==> src/rtl/cpu_types_pkg.sv <==
// Shared pipeline types: stage occupancy encoding and default control-field widths.
package cpu_types_pkg;

    typedef enum logic [1:0] {
        EMPTY = 2'd0,
        ONE   = 2'd1,
        TWO   = 2'd2
    } stage_cnt_t;

    localparam int unsigned WB_CW   = 4;
    localparam int unsigned MEM_CW  = 5;
    localparam int unsigned EX_CW   = 10;
    localparam int unsigned CTRL_CW = WB_CW + MEM_CW + EX_CW;

endpackage

==> src/rtl/pipe_entry_reg.sv <==
// One pipeline entry (payload, control, LL/SC marker) with load enable.
// Clear zeroes control and marker only; the payload keeps its last value.
module pipe_entry_reg
    import cpu_types_pkg::*;
#(
    parameter int unsigned DW = 32,
    parameter int unsigned CW = CTRL_CW
) (
    input  logic          clk,
    input  logic          rst,
    input  logic          load,
    input  logic          clr,
    input  logic [DW-1:0] d_data,
    input  logic [CW-1:0] d_ctrl,
    input  logic          d_atomic,
    output logic [DW-1:0] q_data,
    output logic [CW-1:0] q_ctrl,
    output logic          q_atomic
);

    logic [DW-1:0] data_q, data_d;
    logic [CW-1:0] ctrl_q, ctrl_d;
    logic          atomic_q, atomic_d;

    always_comb begin
        data_d   = data_q;
        ctrl_d   = ctrl_q;
        atomic_d = atomic_q;
        if (clr) begin
            ctrl_d   = '0;
            atomic_d = 1'b0;
        end else if (load) begin
            data_d   = d_data;
            ctrl_d   = d_ctrl;
            atomic_d = d_atomic;
        end
    end

    always_ff @(posedge clk) begin
        if (rst) begin
            data_q   <= '0;
            ctrl_q   <= '0;
            atomic_q <= 1'b0;
        end else begin
            data_q   <= data_d;
            ctrl_q   <= ctrl_d;
            atomic_q <= atomic_d;
        end
    end

    assign q_data   = data_q;
    assign q_ctrl   = ctrl_q;
    assign q_atomic = atomic_q;

endmodule

==> src/rtl/pipe_skid_stage.sv <==
// Pipeline register stage with optional skid entry and hazard flush.
// Optional feature: define PIPE_BUBBLE_CNT_EN to add the bubble_cnt output.
module pipe_skid_stage
    import cpu_types_pkg::*;
#(
    parameter int unsigned DW   = 32,
    parameter int unsigned CW   = CTRL_CW,
    parameter bit          SKID = 1'b1
) (
    input  logic          CLK,
    input  logic          RST,
    input  logic          in_valid,
    output logic          in_ready,
    input  logic [DW-1:0] in_data,
    input  logic [CW-1:0] in_ctrl,
    input  logic          atomic_in,
    output logic          out_valid,
    input  logic          out_ready,
    output logic [DW-1:0] out_data,
    output logic [CW-1:0] out_ctrl,
    output logic          atomic_out,
    input  logic          flush
`ifdef PIPE_BUBBLE_CNT_EN
    ,
    output logic [31:0]   bubble_cnt
`endif
);

    stage_cnt_t    state_q, state_d;
    logic          out_valid_q, out_valid_d;
    logic          in_ready_d;
    logic          push, pop;
    logic          head_load, head_clr, head_from_skid, skid_load;
    logic [DW-1:0] head_src_data, skid_data;
    logic [CW-1:0] head_src_ctrl, skid_ctrl;
    logic          head_src_atomic, skid_atomic;

    assign push = in_valid && in_ready;
    assign pop  = out_valid_q && out_ready;

    always_comb begin
        state_d        = state_q;
        head_load      = 1'b0;
        head_clr       = 1'b0;
        head_from_skid = 1'b0;
        skid_load      = 1'b0;
        if (flush) begin
            state_d  = EMPTY;
            head_clr = 1'b1;
        end else begin
            unique case (state_q)
                EMPTY: begin
                    if (push) begin
                        head_load = 1'b1;
                        state_d   = ONE;
                    end
                end
                ONE: begin
                    if (push && pop) begin
                        head_load = 1'b1;
                    end else if (push && SKID) begin
                        skid_load = 1'b1;
                        state_d   = TWO;
                    end else if (pop) begin
                        head_clr = 1'b1;
                        state_d  = EMPTY;
                    end
                end
                TWO: begin
                    // Skid entry slides into the head on the same edge as the pop.
                    if (pop) begin
                        head_load      = 1'b1;
                        head_from_skid = 1'b1;
                        state_d        = ONE;
                    end
                end
                default: state_d = EMPTY;
            endcase
        end
        out_valid_d = (state_d != EMPTY);
        in_ready_d  = (state_d != TWO);
    end

    always_ff @(posedge CLK) begin
        if (RST) begin
            state_q     <= EMPTY;
            out_valid_q <= 1'b0;
        end else begin
            state_q     <= state_d;
            out_valid_q <= out_valid_d;
        end
    end

    always_comb begin
        head_src_data   = in_data;
        head_src_ctrl   = in_ctrl;
        head_src_atomic = atomic_in;
        if (head_from_skid) begin
            head_src_data   = skid_data;
            head_src_ctrl   = skid_ctrl;
            head_src_atomic = skid_atomic;
        end
    end

    pipe_entry_reg #(.DW(DW), .CW(CW)) u_head (
        .clk      (CLK),
        .rst      (RST),
        .load     (head_load),
        .clr      (head_clr),
        .d_data   (head_src_data),
        .d_ctrl   (head_src_ctrl),
        .d_atomic (head_src_atomic),
        .q_data   (out_data),
        .q_ctrl   (out_ctrl),
        .q_atomic (atomic_out)
    );

    generate
        if (SKID) begin : g_skid
            logic in_ready_q;

            always_ff @(posedge CLK) begin
                if (RST) in_ready_q <= 1'b0;
                else     in_ready_q <= in_ready_d;
            end
            assign in_ready = in_ready_q;

            pipe_entry_reg #(.DW(DW), .CW(CW)) u_skid (
                .clk      (CLK),
                .rst      (RST),
                .load     (skid_load),
                .clr      (flush),
                .d_data   (in_data),
                .d_ctrl   (in_ctrl),
                .d_atomic (atomic_in),
                .q_data   (skid_data),
                .q_ctrl   (skid_ctrl),
                .q_atomic (skid_atomic)
            );
        end else begin : g_single
            logic unused_skid_sigs;

            assign in_ready         = (state_q == EMPTY) || out_ready;
            assign skid_data        = '0;
            assign skid_ctrl        = '0;
            assign skid_atomic      = 1'b0;
            assign unused_skid_sigs = skid_load ^ in_ready_d;
        end
    endgenerate

    assign out_valid = out_valid_q;

`ifdef PIPE_BUBBLE_CNT_EN
    logic [31:0] bubble_cnt_q, bubble_cnt_d;

    always_comb begin
        bubble_cnt_d = bubble_cnt_q;
        if (!out_valid_q && (bubble_cnt_q != '1)) bubble_cnt_d = bubble_cnt_q + 32'd1;
    end

    always_ff @(posedge CLK) begin
        if (RST) bubble_cnt_q <= '0;
        else     bubble_cnt_q <= bubble_cnt_d;
    end

    assign bubble_cnt = bubble_cnt_q;
`endif

endmodule

==> config.mk <==
export PLATFORM = asap7
export DESIGN_NAME = pipe_skid_stage
export DESIGN_NICKNAME = d
export VERILOG_FILES = /design/src/rtl/cpu_types_pkg.sv /design/src/rtl/pipe_entry_reg.sv /design/src/rtl/pipe_skid_stage.sv
export SDC_FILE = /design/constraint.sdc
export NUM_CORES = 1
export LEC_CHECK = 0
export BUFFER_PORTS_ARGS = -buffer_cell BUFx4_ASAP7_75t_R
export CAP_MARGIN = 20
export CORE_MARGIN = 1
export CORE_UTILIZATION = 51
export CORNER = BC
export CTS_CLUSTER_SIZE = 25
export DETAILED_ROUTE_END_ITERATION = 10
export GPL_TIMING_DRIVEN = 0
export PLACE_DENSITY = 0.83
export SKIP_LAST_GASP = 1
export SYNTH_ARGS = -nofsm -noshare
export SYNTH_HDL_FRONTEND = slang
export SYNTH_HIERARCHICAL = 1
export SYNTH_MINIMUM_KEEP_SIZE = 0
export SYNTH_SLANG_ARGS = --single-unit
==> constraint.sdc <==
# times in ps, capacitances in fF
create_clock -name CLK -period 180 [get_ports CLK]
set_input_delay 9 -clock CLK [delete_from_list [all_inputs] [get_ports CLK]]
set_output_delay 9 -clock CLK [all_outputs]
set_load 1 [all_outputs]
== Word level (Yosys, flattened, before mapping) ==
Cells that the tools add are included.

* Equality and inequality tests: 3
* Muxes and demuxes: 24
* Bitwise operators: 2
* Reductions and logical operators: 9

{| class="wikitable"
|+ Operator list
! kind !! count
|-
| 32-bit two-way mux || 1
|-
| 19-bit two-way mux || 1
|-
| 1-bit two-way mux || 14
|-
| 2-bit two-way mux || 6
|-
| 2-bit one-hot mux with 3 select lines || 1
|-
| 2-bit AND reduction || 2
|-
| 2-bit OR reduction || 2
|-
| 1-bit logical AND || 3
|-
| 1-bit one-hot mux with 3 select lines || 1
|-
| 2-bit by 1-bit equality test with 1-bit output (second input constant) || 1
|-
| 2-bit equality test (second input constant) || 1
|-
| 2-bit zero test || 1
|-
| 2-bit inequality test (second input constant) || 1
|-
| 1-bit NOT || 2
|-
| 2-bit nonzero test || 1
|}

* Flip-flop bits (word level): 108
* Input bits: 57
* Output and inout bits: 54
* Logic and storage cells: 47

== Logic depth before layout (Yosys ltp) ==
Gate-level depths: netlist of the first run.

* Depth in word-level cells: 8
* Depth in mapped cells: 9

== Hierarchy ==
Netlist of the first run, hierarchy kept.

{| class="wikitable"
|+ By module, submodules not included
! module !! instances !! cells an instance !! area each (µm²) !! seq. area each (µm²)
|-
| pipe_entry_reg || 2 || 233 || 30.458 || 15.163
|-
| pipe_skid_stage || 1 || 148 || 15.426 || 1.166
|}

== Worst setup path before layout of the first run ==
OpenSTA, ideal clock, no wires.

* Kind: register to register
* Start: register state_q[0]
* End: register u_head.data_q[18] (netlist: u_head/q_data[18])
* Arrival: 185.4 ps
* Path slack: -20.6 ps
* Stages on the path, launching flop included: 10
* Path buffers: 2
* Clock period less this slack: 200.6 ps
* Cell sequence: DFFHQNx1 > INVx1 > AND2x2 > AND3x1 > OR2x4 > BUFx6f > INVx2 > AND2x4 > BUFx3 > OA211x2

* Word-level cells in the longest chain between the ends: 5
* Elaborated cells between the ends (all ways): 12

{| class="wikitable"
|+ Ends and longest elaborated chain
! what !! RTL line !! RTL
|-
| start: declaration || pipe_skid_stage.sv:29 || <nowiki>stage_cnt_t state_q, state_d;</nowiki>
|-
| start signal: assignment || pipe_skid_stage.sv:89 || <nowiki>state_q <= state_d;</nowiki>
|-
| 2-bit by 1-bit equality test with 1-bit output || pipe_skid_stage.sv:51 || <nowiki>unique case (state_q)</nowiki>
|-
| 1-bit two-way mux || pipe_skid_stage.sv:51 ||
|-
| 1-bit two-way mux || pipe_skid_stage.sv:47 || <nowiki>if (flush) begin</nowiki>
|-
| via head_clr || pipe_skid_stage.sv:33 || <nowiki>logic head_load, head_clr, head_from_skid, skid_load;</nowiki>
|-
| 1-bit NOT (no line) || -- ||
|-
| 2-bit AND reduction (no line) || -- ||
|-
| end signal: assignment || pipe_entry_reg.sv:45 || <nowiki>data_q <= data_d;</nowiki>
|-
| end: declaration || pipe_entry_reg.sv:21 || <nowiki>logic [DW-1:0] data_q, data_d;</nowiki>
|}

The timed path passes the listed nets, and every way through them passes these cells.
A chain may end at the register's enable or synchronous reset.

== Worst setup path in the final report of the first run ==
* Start: register state_q[0]
* End: register u_head.data_q[31] (netlist: u_head/q_data[31])

* Elaborated cells between the ends (all ways): 12

{| class="wikitable"
|+ RTL lines
! what !! RTL line
|-
| 2-bit equality test, or another cell as far along || pipe_skid_stage.sv:51
|-
| 1-bit one-hot mux with 3 select lines (*) || pipe_skid_stage.sv:51
|-
| 1-bit two-way mux (*) || pipe_skid_stage.sv:47
|-
| via head_load || pipe_skid_stage.sv:33
|-
| 2-bit AND reduction (no line) (*) || --
|}

The timed path passes the listed nets; every way through them passes the cells marked *.

==> run summary, run 1 <==
Status: finished with violations
Failing checks: setup timing
Area share of fa/ha/maj cells after synthesis: 0%
Worst VDD drop: 8081 uV
RR Endpoint: u_head/q_data[31]
Largest net degree at the start of global routing: 18
Sequential share of the synthesized area: 41.25%
CTS tree: built
R2R depth: 8
Synthesized net count: 671
Setup violators final: 104
Utilization after layout: 70.64%
Detailed placement HPWL: 1.186 mm
Input/output buffers: 110
Synth top area cells: DFFHQNx1 (41%), OA211x2 (16%), OR3x1 (7.2%), AO21x2 (6.7%), AND2x2 (6.6%)
Ys async rst share: 0%
Clk_skew: 3.140 ps
Die Y: 14.23 um
Launch point of the worst reg-to-reg path: state_q[0]
Register area: 31.52 um2
Vias in the first global route: 6,081
Count leader, synth: INVx1
Synth Cell Area: 76.34 um2
Internal cell power: 1.517 mW
Dpl ws: -29.50 ps
CTS sink count: 108
CTS clk-pin slew, worst paths: 22 ps
Seq pwr share: 47.7%
Max Cap Viol: 0
Final net count: 895
Post-synthesis simple-gate area fraction: 20.86%
Core ar.: 148.3 um2
Die area: 202.6 um2
Slew @ Worst Pin: 38.18 ps
Logic pwr share: 14.0%
Critical path class: register to register
Cells after Synth: 614
Post-synthesis register bit count: 108
GP Congestion: 0.5391
Routed Antenna Nets: 0
Distinct cells, synth: 27
Final min period: 199.3 ps
H-tree depth: 3
Final worst-path cycle share: 110.7%
Layout fillers: 690
First-pass GRT wire length: 2.789 mm
Setup ws final: -19.27 ps
Hold_sp: in_data[5]
CTS root buf: BUFx4
First-pass DRT Iterations: 4
Hold Path Class: primary input to register
Arr. time, crit path: 249 ps
Net Sw Power: 0.4290 mW
Cts bufs inserted: 9
RSZ-0062 raised after global routing: true
Largest area contributor in the netlist: DFFHQNx1
Req. time, crit path: 229 ps
WHS Endpoint: g_skid.u_skid/q_data[5]
Clock Latency Late Sink: 50 ps
DR vias/cell: 6.588
R2r setup slk: -19 ps
Worst setup SP type: register
Wire length per cell: 1.889 um
Max-slew violation count: 0
Largest family of logic cells by synthesized area: compound AO/OA/AOI/OAI gates
Total track usage: 10.80%
Compound-Gate Fraction of Synth Area: 24.03%
Ant diodes: 0
Multi-input logic area: 35.14 um2
Commonest cells in the netlist: INVx1 (110), DFFHQNx1 (108), OA211x2 (103)
Max_slew headroom: 88.07%
Power share of the clock group: 38.3%
Share of post-route cells with drive strength above 1: 60.85%
Num rows: 45
Leakage Power: 80.24 nW
Via count: 6,147
Synth top area share: 41.25%
CP endpoint kind: register
Finished Cell Area: 104.7 um2
Io pins: 111
Prevailing post-synth register cell: DFFHQNx1
Pwr dens: 18,580 nW/um2
GRT overflow: 0
Hold path cells: 3
Routed wire length: 1.762 mm
Die W: 14.23 um
Maximum root-to-sink buffer count: 2
Hold Vio Cnt, Final: 0
Placed cell areas: 91.42 um2
Average instance area after synthesis: 0.1243 um2
Ys Warns: 34
DRC Markers: 0
Max Fanout on Critical Path: 7
Fmax: 5018 MHz
Starting Density: 51.48%
XOR/XNOR share of the synthesized area: 0%
Syn-to-layout area delta: 37.20%
Power, Total: 1.946 mW
Sw frac: 22.04%
Initial DRC count: 183
-- routing by layer --
metal | vias up | track usage (%) | wire (um)
M7 | - | 0 | 0
M6 | 0 | 0 | 0
M2 | 3220 | 23.68 | 630
M4 | 71 | 2.676 | 188
M5 | 0 | 4.017 | 84
M1 | 2476 | - | -
M3 | 380 | 22.15 | 859
-- what timing repair did --
item | in CTS | in global routing
endpoints found under the setup margin | 99 | 104
pin swaps | 6 | 39
cloned | 5 | 5
hold buffers | 81 | 0
hold endpoints to repair | 75 | 0
setup buffers | 7 | 6
resized for setup | 27 | 30
-- how the worst max path moves through the flow --
stage / cells after the start / slack [ps] / from / endpoint
after CTS: 7 / -13 / state_q[1] / u_head/q_data[20]
final: 8 / -19 / state_q[0] / u_head/q_data[31]
after floorplan: 8 / -12 / state_q[1] / u_head/q_data[20]
after global routing: 7 / -21 / state_q[1] / u_head/q_data[18]
after global placement: 7 / -25 / state_q[1] / u_head/q_data[20]
after detailed placement: 7 / -29 / state_q[1] / u_head/q_data[20]
-- critical path, stage by stage, from the launching register on --
cell and delay, ps:
DFFHQNx2 52, BUFx6f 18, AND2x4 14, AO32x1 22, AND2x4 17, BUFx6f 13, AND2x4 19, BUFx6f 17
OA211x2 22
-- per-stage QoR --
step	TNS [ps]	hold WS [ps]	std cells
floorplan	-647.4	3.734	614
global placement	-1611	24.85	814
detailed placement	-1891	25.63	814
CTS	-992.8	0.7087	922
global route	-1769	0.1896	933
finish	-1462	3.049	933
-- sequential cells by signal, indices dropped and copies added, names as in the netlist --
signal,count
u_head/q_data,32
u_head/q_ctrl,19
in_ready,1
g_skid.u_skid/q_atomic,1
u_head/q_atomic,1
g_skid.u_skid/q_ctrl,19
state_q,2
g_skid.u_skid/q_data,32
out_valid,1
-- placed cells by master (no fill, tap or decap), types with 10 or more instances in the layout --
| cell type | synthesis | layout |
|---|---|---|
| OR3x1 | 63 | 63 |
| AO21x2 | 50 | 50 |
| OA211x2 | 103 | 103 |
| DFFHQNx1 | 108 | 106 |
| AND2x2 | 58 | 51 |
| BUFx12f | 0 | 11 |
| NAND2x1 | 41 | 36 |
| BUFx6f | 19 | 32 |
| INVx1 | 110 | 108 |
| BUFx2 | 10 | 90 |
| BUFx4 | 0 | 119 |
| BUFx3 | 14 | 10 |
-- kinds of logic (layout without fill, tap and decap cells) --
group           Yosys count  count (layout)
simple gates            177             177
buf+inv                 164             393
flops                   108             108
compound gates          165             165
-- power groups by stage --
stage / registers, mW / clock network [mW] / logic [mW]
3_3_place_gp: 0.965 / 0 / 0.216
3_5_place_dp: 0.965 / 0 / 0.218
5_1_grt: 0.929 / 0.771 / 0.284
4_1_cts: 0.928 / 0.744 / 0.262
6_report: 0.928 / 0.745 / 0.273
2_1_floorplan: 0.964 / 0 / 0.126
-- final cells by class --
class / instances / share of cell area (%)
Tap cell: 90 / 2.506
Multi-Input combinational cell: 342 / 33.55
Timing Repair inverter: 1 / 0.08352
Inverter: 115 / 5.067
Buffer: 48 / 6.821
Clock buffer: 15 / 2.645
Timing Repair Buffer: 213 / 19.14
Clock inverter: 1 / 0.09744
Sequential cell: 108 / 30.09
(Power assumes the default switching activity.)
==> inputs of run 2 (changes only) <==
MAX_ROUTING_LAYER = M5   (was default)
REMOVE_ABC_BUFFERS = 1   (was default)
==> run 2 against run 1 <==
The run still ends with setup timing unresolved; clock-buffer cell count is 1 lower; final area down 4.6%; via count rose by 3.5%; flip-flop and latch count did not move; sequential share of layout area grew 1.4 points; routed wire length up 11%; global-route usage up 4.4 points; worst hold slack got worse by 0.96 ps; setup slack worse by 2.8 ps.
==> run summary, run 2 (synthesis results as in run 1) <==
Setup ws final: -22.07 ps (-2.803 ps)
Wire length per cell: 2.151 um (+14%)
R2R depth: 7 (-1)
Final net count: 873 (-2.5%)
R2r setup slk: -22 ps (-3 ps)
Clk_skew: 3.369 ps (+0.2287 ps)
Placed cell areas: 85.29 um2 (-6.7%)
Hold Vio Cnt, Final: 0 (unchanged)
Max_slew headroom: 55.02% (-33 points)
CTS root buf: BUFx4
Worst VDD drop: 6028 uV (-25%)
Launch point of the worst reg-to-reg path: out_valid
Cell Count Post-Placement: 767 (-5.8%)
Final worst-path cycle share: 112.3% (+1.6 points)
Finished Cell Area: 99.90 um2 (-4.6%)
Commonest non-fill, non-tap cell in the layout: BUFx4
Final min period: 202.1 ps (+2.803 ps)
Ant diodes: 0 (unchanged)
Io pins: 111 (unchanged)
Routed wire length: 1.960 mm (+11%)
Die W: 14.23 um (unchanged)
Most frequent cells in the layout: BUFx4 (120), INVx1 (109), DFFHQNx1 (107)
Status: finished with violations
Cts bufs inserted: 9 (unchanged)
RSZ-0062 raised after global routing: true
Vias in the first global route: 6,114 (+0.54%)
Arr. time, crit path: 251 ps (+3 ps)
Hold path cells: 3 (unchanged)
Share of post-route cells with drive strength above 1: 59.07% (-1.8 points)
Syn-to-layout area delta: 30.86%
CTS sink count: 108 (unchanged)
CP endpoint kind: register
H-tree depth: 3 (unchanged)
First-pass GRT wire length: 2.977 mm (+6.7%)
Routed Antenna Nets: 0 (unchanged)
CTS tree: built
Core ar.: 148.3 um2 (unchanged)
Total track usage: 15.25% (+4.4 points)
Clock Latency Late Sink: 51 ps (about the same)
Pwr dens: 17,660 nW/um2 (-4.9%)
Input/output buffers: 110 (unchanged)
Failing checks: setup timing
GRT overflow: 0 (unchanged)
Slew @ Worst Pin: 144.0 ps (+105.8 ps)
Worst setup SP type: register
Max Fanout on Critical Path: 13 (+6)
Layout Cells excl Fill: 911 (-2.4%)
Crit. Startpoint: out_valid
Max Cap Viol: 0 (unchanged)
Req. time, crit path: 229 ps (about the same)
DRC Markers: 0 (unchanged)
Hold_sp: in_data[18]
Max-slew violation count: 0 (unchanged)
Die Y: 14.23 um (unchanged)
Die area: 202.6 um2 (unchanged)
CTS clk-pin slew, worst paths: 23 ps (about the same)
GP Congestion: 0.5748 (+6.6%)
DR vias/cell: 6.981 (+6.0%)
Maximum root-to-sink buffer count: 2 (unchanged)
Setup violators final: 103 (-0.96%)
Fmax: 4949 MHz (-1.4%)
Via count: 6,360 (+3.5%)
Num rows: 45 (unchanged)
Hold Path Class: primary input to register
Critical path class: register to register
First-pass DRT Iterations: 4 (unchanged)
Initial DRC count: 191 (+4.4%)
Detailed placement HPWL: 978.2 um (-18%)
Leakage Power: 71.83 nW (-10%)
Starting Density: 51.48% (unchanged)
Largest net degree at the start of global routing: 40 (+22)
==> run 2: cell types whose count changed in the layout (fill, tap and decap cells not counted), sizes merged <==
cell	previous run	this run
NOR2	3	4
OR2	1	2
INV	117	131
BUF	276	231
AND5	1	4
AND2	60	64
==> run 2: per-stage QoR <==
step	setup slack, ps	util, %	hold slack (ps)	setup TNS [ps]	total power, mW
after floorplan	-82.81	-	3.734	-6004	1.063
after global placement	-121.4	57.17	25.00	-9123	1.156
final	-22.07	67.37	2.094	-1366	1.764
after CTS	-17.72	66.00	0.06654	-1157	1.745
after global routing	-25.14	67.37	0.5680	-1732	1.797
after detailed placement	-76.52	57.52	25.10	-7415	1.158
==> run 2: worst max-delay path, stage by stage (launching register included) <==
cell	delay (ps)
DFFHQNx1	46
INVx4	11
NAND2x2	9
OR4x2	46
BUFx12f	20
AO21x2	20
OR3x1	19
OA211x2	25
==> run 2: what timing repair did <==
item,4_1_cts,5_1_grt
hold endpoints to repair,60,15
gates resized for setup,42,11
setup buffers,22,3
endpoints found under the setup margin,104,104
hold buffers,63,15
pin swaps,5,9
gates cloned,19,6
==> run 2: area by class of cell <==
type / count / area, um2
fillers: 686 / 48.38
multi-input cells: 351 / 36.35
flip-flops and latches: 108 / 31.51
repair buffers: 217 / 20.60
inverters: 115 / 5.336
well taps: 90 / 2.624
clock buffers: 14 / 1.852
repair inverters: 14 / 1.487
clock inverters: 2 / 0.1458
==> run 2: per-layer routing <==
| metal | part of all wire [%] | wire length [um] | vias to the layer above | global-route usage (%) |
|---|---|---|---|---|
| M1 | - | - | 2450 | - |
| M4 | 11 | 217 | 63 | 3.215 |
| M7 | 0 | 0 | - | - |
| M5 | 3.2 | 62 | 0 | 3.476 |
| M3 | 50 | 979 | 488 | 25.07 |
| M2 | 36 | 701 | 3359 | 25.06 |
| M6 | 0 | 0 | 0 | - |
==> run 2: path summary, 6_finish.rpt <==
check                        endpoint
max                 u_head/q_data[22]
min          g_skid.u_skid/q_data[18]
max reg2reg         u_head/q_data[22]
min reg2reg  g_skid.u_skid/q_data[25]
==> run 2: report_power, final <==
part / total (mW) / internal [mW] / switching, mW / leakage (nW)
registers: 0.927 / 0.920 / 0.00710 / 17.8
clock network: 0.577 / 0.265 / 0.312 / 1.64
logic: 0.260 / 0.151 / 0.110 / 52.4
==> inputs of run 3 (changes only) <==
CAP_MARGIN = default   (was 20)
CORE_UTILIZATION = 50   (was 51)
CTS_CLUSTER_DIAMETER = 15   (was default)
SYNTH_HIERARCHICAL = default   (was 1)
SYNTH_MINIMUM_KEEP_SIZE = default   (was 0)
==> run 3 against run 2 <==
The run still ends with setup timing unresolved; highest routed layer unchanged; routed wire length decreased by 8.3%; sequential power increased by 1%; largest power group unchanged; critical endpoint is now g_skid.u_skid.q_ctrl[18]; clock skew increased by 0.58 ps; cell count decreased by 9.8%; area after synthesis decreased by 12%; first-iteration DRC count decreased by 59%; synthesized cell count decreased by 20%; critical path type unchanged; die area decreased by 8.6%; sequential share of layout area increased by 1.4 points; clock-buffer cell count unchanged; global-route usage increased by 0.19 points.
==> run summary, run 3 <==
Status: finished with violations
Failing checks: setup timing
Routed wire length: 1.798 mm (-8.3%)
Dpl ws: -107.0 ps (-30.50 ps)
Total track usage: 15.44% (+0.19 points)
Max Fanout on Critical Path: 10 (-3)
DR vias/cell: 6.990 (+0.13%)
Ys Warns: 1 (-97%)
Register area: 31.51 um2 (unchanged)
Sequential share of the synthesized area: 46.71% (+5.5 points)
Max_slew headroom: 46.67% (-8.3 points)
Synth top area share: 46.71% (+5.5 points)
Pwr dens: 18,250 nW/um2 (+3.3%)
Req. time, crit path: 223 ps (-6 ps)
Die Y: 13.61 um (-4.4%)
Worst VDD drop: 8063 uV (+34%)
Layout Cells excl Fill: 822 (-9.8%)
Vias in the first global route: 5,547 (-9.3%)
Final worst-path cycle share: 110.5% (-1.8 points)
Arr. time, crit path: 242 ps (-9 ps)
Seq pwr share: 53.7% (+1.1 points)
Net Sw Power: 0.4099 mW (-4.3%)
Hold Vio Cnt, Final: 0 (unchanged)
M3 WL post-DR: 913 um (-6.7%)
Logic pwr share: 15.9% (+1.1 points)
Clock Latency Late Sink: 51 ps (about the same)
Die W: 13.61 um (-4.4%)
M4 wire len: 231 um (+6.5%)
Core ar.: 131.0 um2 (-12%)
Worst Setup EP: g_skid.u_skid.q_ctrl[18]
CTS sink count: 108 (unchanged)
Detailed placement HPWL: 900.8 um (-7.9%)
Power share of the clock group: 30.4% (-2.3 points)
Largest net degree at the start of global routing: 35 (-13%)
Share of post-route cells with drive strength above 1: 50.27% (-8.8 points)
Synth Cell Area: 67.42 um2 (-12%)
Starting Density: 51.45% (about the same)
Num rows: 42 (-6.7%)
Wire length per cell: 2.187 um (+1.7%)
Slew @ Worst Pin: 170.6 ps (+26.69 ps)
CTS tree: built
Hold Path Class: primary input to register
Syn-to-layout area delta: 41.70%
Crit. Startpoint: state_q[1]
Worst setup SP type: register
Largest area contributor in the netlist: DFFHQNx1
First-pass DRT Iterations: 4 (unchanged)
Commonest non-fill, non-tap cell in the layout: BUFx4
Die area: 185.3 um2 (-8.6%)
Cts bufs inserted: 9 (unchanged)
Final worst hold slack: 2.452 ps (+0.3580 ps)
Finished Cell Area: 95.53 um2 (-4.4%)
Maximum root-to-sink buffer count: 2 (unchanged)
Max-slew violation count: 0 (unchanged)
Commonest cells in the netlist: DFFHQNx1 (108), NAND2x1 (74), INVx1 (59)
First-pass GRT wire length: 2.746 mm (-7.8%)
Launch point of the worst reg-to-reg path: state_q[1]
Internal cell power: 1.333 mW (-0.18%)
Initial DRC count: 79 (-59%)
R2R depth: 6 (-1)
Final min period: 198.9 ps (-3.179 ps)
Utilization after layout: 72.90% (+5.5 points)
Count leader, synth: DFFHQNx1
Critical path class: register to register
RR Endpoint: g_skid.u_skid.q_ctrl[18]
Ant diodes: 0 (unchanged)
H-tree depth: 3 (unchanged)
Setup violators final: 96 (-6.8%)
Cell Count Post-Placement: 653 (-15%)
Leakage Power: 67.69 nW (-5.8%)
R2r setup slk: -19 ps (+3 ps)
Multi-input logic area: 30.95 um2 (-15%)
DRC Markers: 0 (unchanged)
Fmax: 5028 MHz (+1.6%)
Ys async rst share: 0% (unchanged)
Clk_skew: 3.949 ps (+0.5803 ps)
Synth top area cells: DFFHQNx1 (47%), NAND2x1 (9.6%), OA211x2 (9.0%), OAI22x1 (6.9%), NOR2x1 (4.5%)
Most frequent cells in the layout: BUFx4 (119), BUFx2 (115), DFFHQNx1 (107)
CP endpoint kind: register
RSZ-0062 raised after global routing: true
Final net count: 792 (-9.3%)
CTS root buf: BUFx4
Max Cap Viol: 0 (unchanged)
Layout fillers: 540 (-21%)
Io pins: 111 (unchanged)
Input/output buffers: 110 (unchanged)
M2 Wirelength: 606 um (-14%)
Average instance area after synthesis: 0.1370 um2 (+10%)
Post-synthesis register bit count: 108 (unchanged)
Via count: 5,746 (-9.7%)
GRT overflow: 0 (unchanged)
Placed cell areas: 78.98 um2 (-7.4%)
Prevailing post-synth register cell: DFFHQNx1
Sw frac: 23.51% (-0.77 points)
GP Congestion: 0.5718 (-0.52%)
Routed Antenna Nets: 0 (unchanged)
Setup ws final: -18.89 ps (+3.179 ps)
Distinct cells, synth: 27 (unchanged)
CTS clk-pin slew, worst paths: 23 ps (about the same)
Cells after Synth: 492 (-20%)
==> run 3: cell types whose count changed in the layout (fill, tap and decap cells not counted), moves of 31 or more <==
cell	before	now
NAND2x1	41	73
BUFx2	80	115
AO21x2	50	1
NOR2x1	3	34
OR3x1	63	2
AND2x2	56	2
OA211x2	103	52
OAI22x1	0	32
INVx1	109	59
==> run 3: cell families (layout without fill, tap and decap cells) <==
kind of cell | count (synthesis) | after routing | share of synthesized area [%]
DFF | 108 | 108 | 46.71
AOI/OAI and AO/OA | 144 | 144 | 24.76
xor gates and xnor gates | 1 | 1 | 0.2379
buffers and inverters | 100 | 338 | 9.862
and+or+nand+nor | 139 | 147 | 18.43
==> run 3: layout make-up <==
type                            count  area share (%)
Timing Repair Buffer              263           27.35
Multi-Input combinational cell    292           32.40
Sequential cell                   108           32.98
Clock buffer                       14           1.862
Inverter                           61           2.839
Tap cell                           84           2.564
==> run 3: timing repair <==
action / CTS / global route
gates resized for setup: 23 / 16
endpoints found under the setup margin: 104 / 105
endpoints found under the hold margin: 107 / 1
cloned: 14 / 3
hold buffers: 113 / 1
pin swaps: 15 / 44
setup buffers: 20 / 6
==> run 3: metrics by stage <==
stage | setup TNS (ps) | power (mW)
after detailed placement | -7172 | 1.165
after global routing | -1150 | 1.778
after floorplan | -21650 | 1.070
after global placement | -26955 | 1.161
final | -845.4 | 1.743
after CTS | -228.4 | 1.730
==> run 3: power by group through the flow <==
stage          clock network, mW  registers, mW  logic [mW]
6_report                   0.530          0.936       0.277
5_1_grt                    0.555          0.937       0.286
4_1_cts                    0.529          0.936       0.265
3_5_place_dp                   0          0.973       0.192
3_3_place_gp                   0          0.973       0.188
2_1_floorplan                  0          0.972      0.0983
==> run 3: worst min-delay path by stage <==
stage / from / end / slack [ps] / cells after the start
after detailed placement: flush / in_ready / 34 / 2
after global placement: flush / in_ready / 34 / 2
after global routing: in_data[15] / u_head.q_data[15] / 1 / 5
after floorplan: flush / in_ready / 15 / 1
final: in_data[15] / u_head.q_data[15] / 2 / 5
after CTS: in_data[23] / u_head.q_data[23] / 0.4 / 5
==> run 3: routing by layer <==
layer,GRT usage [%],share of wire (%)
M2,24.73,34
M3,25.66,51
M4,4.570,13
M5,2.422,2.6
M6,-,0
M7,-,0
==> run 3: worst max-delay path: stages, from the launching register on <==
cell and delay [ps]:
DFFHQNx1 46, INVx2 12, OR3x1 26, OR3x4 45, BUFx16f 22, NAND2x1 11
OA211x2 22
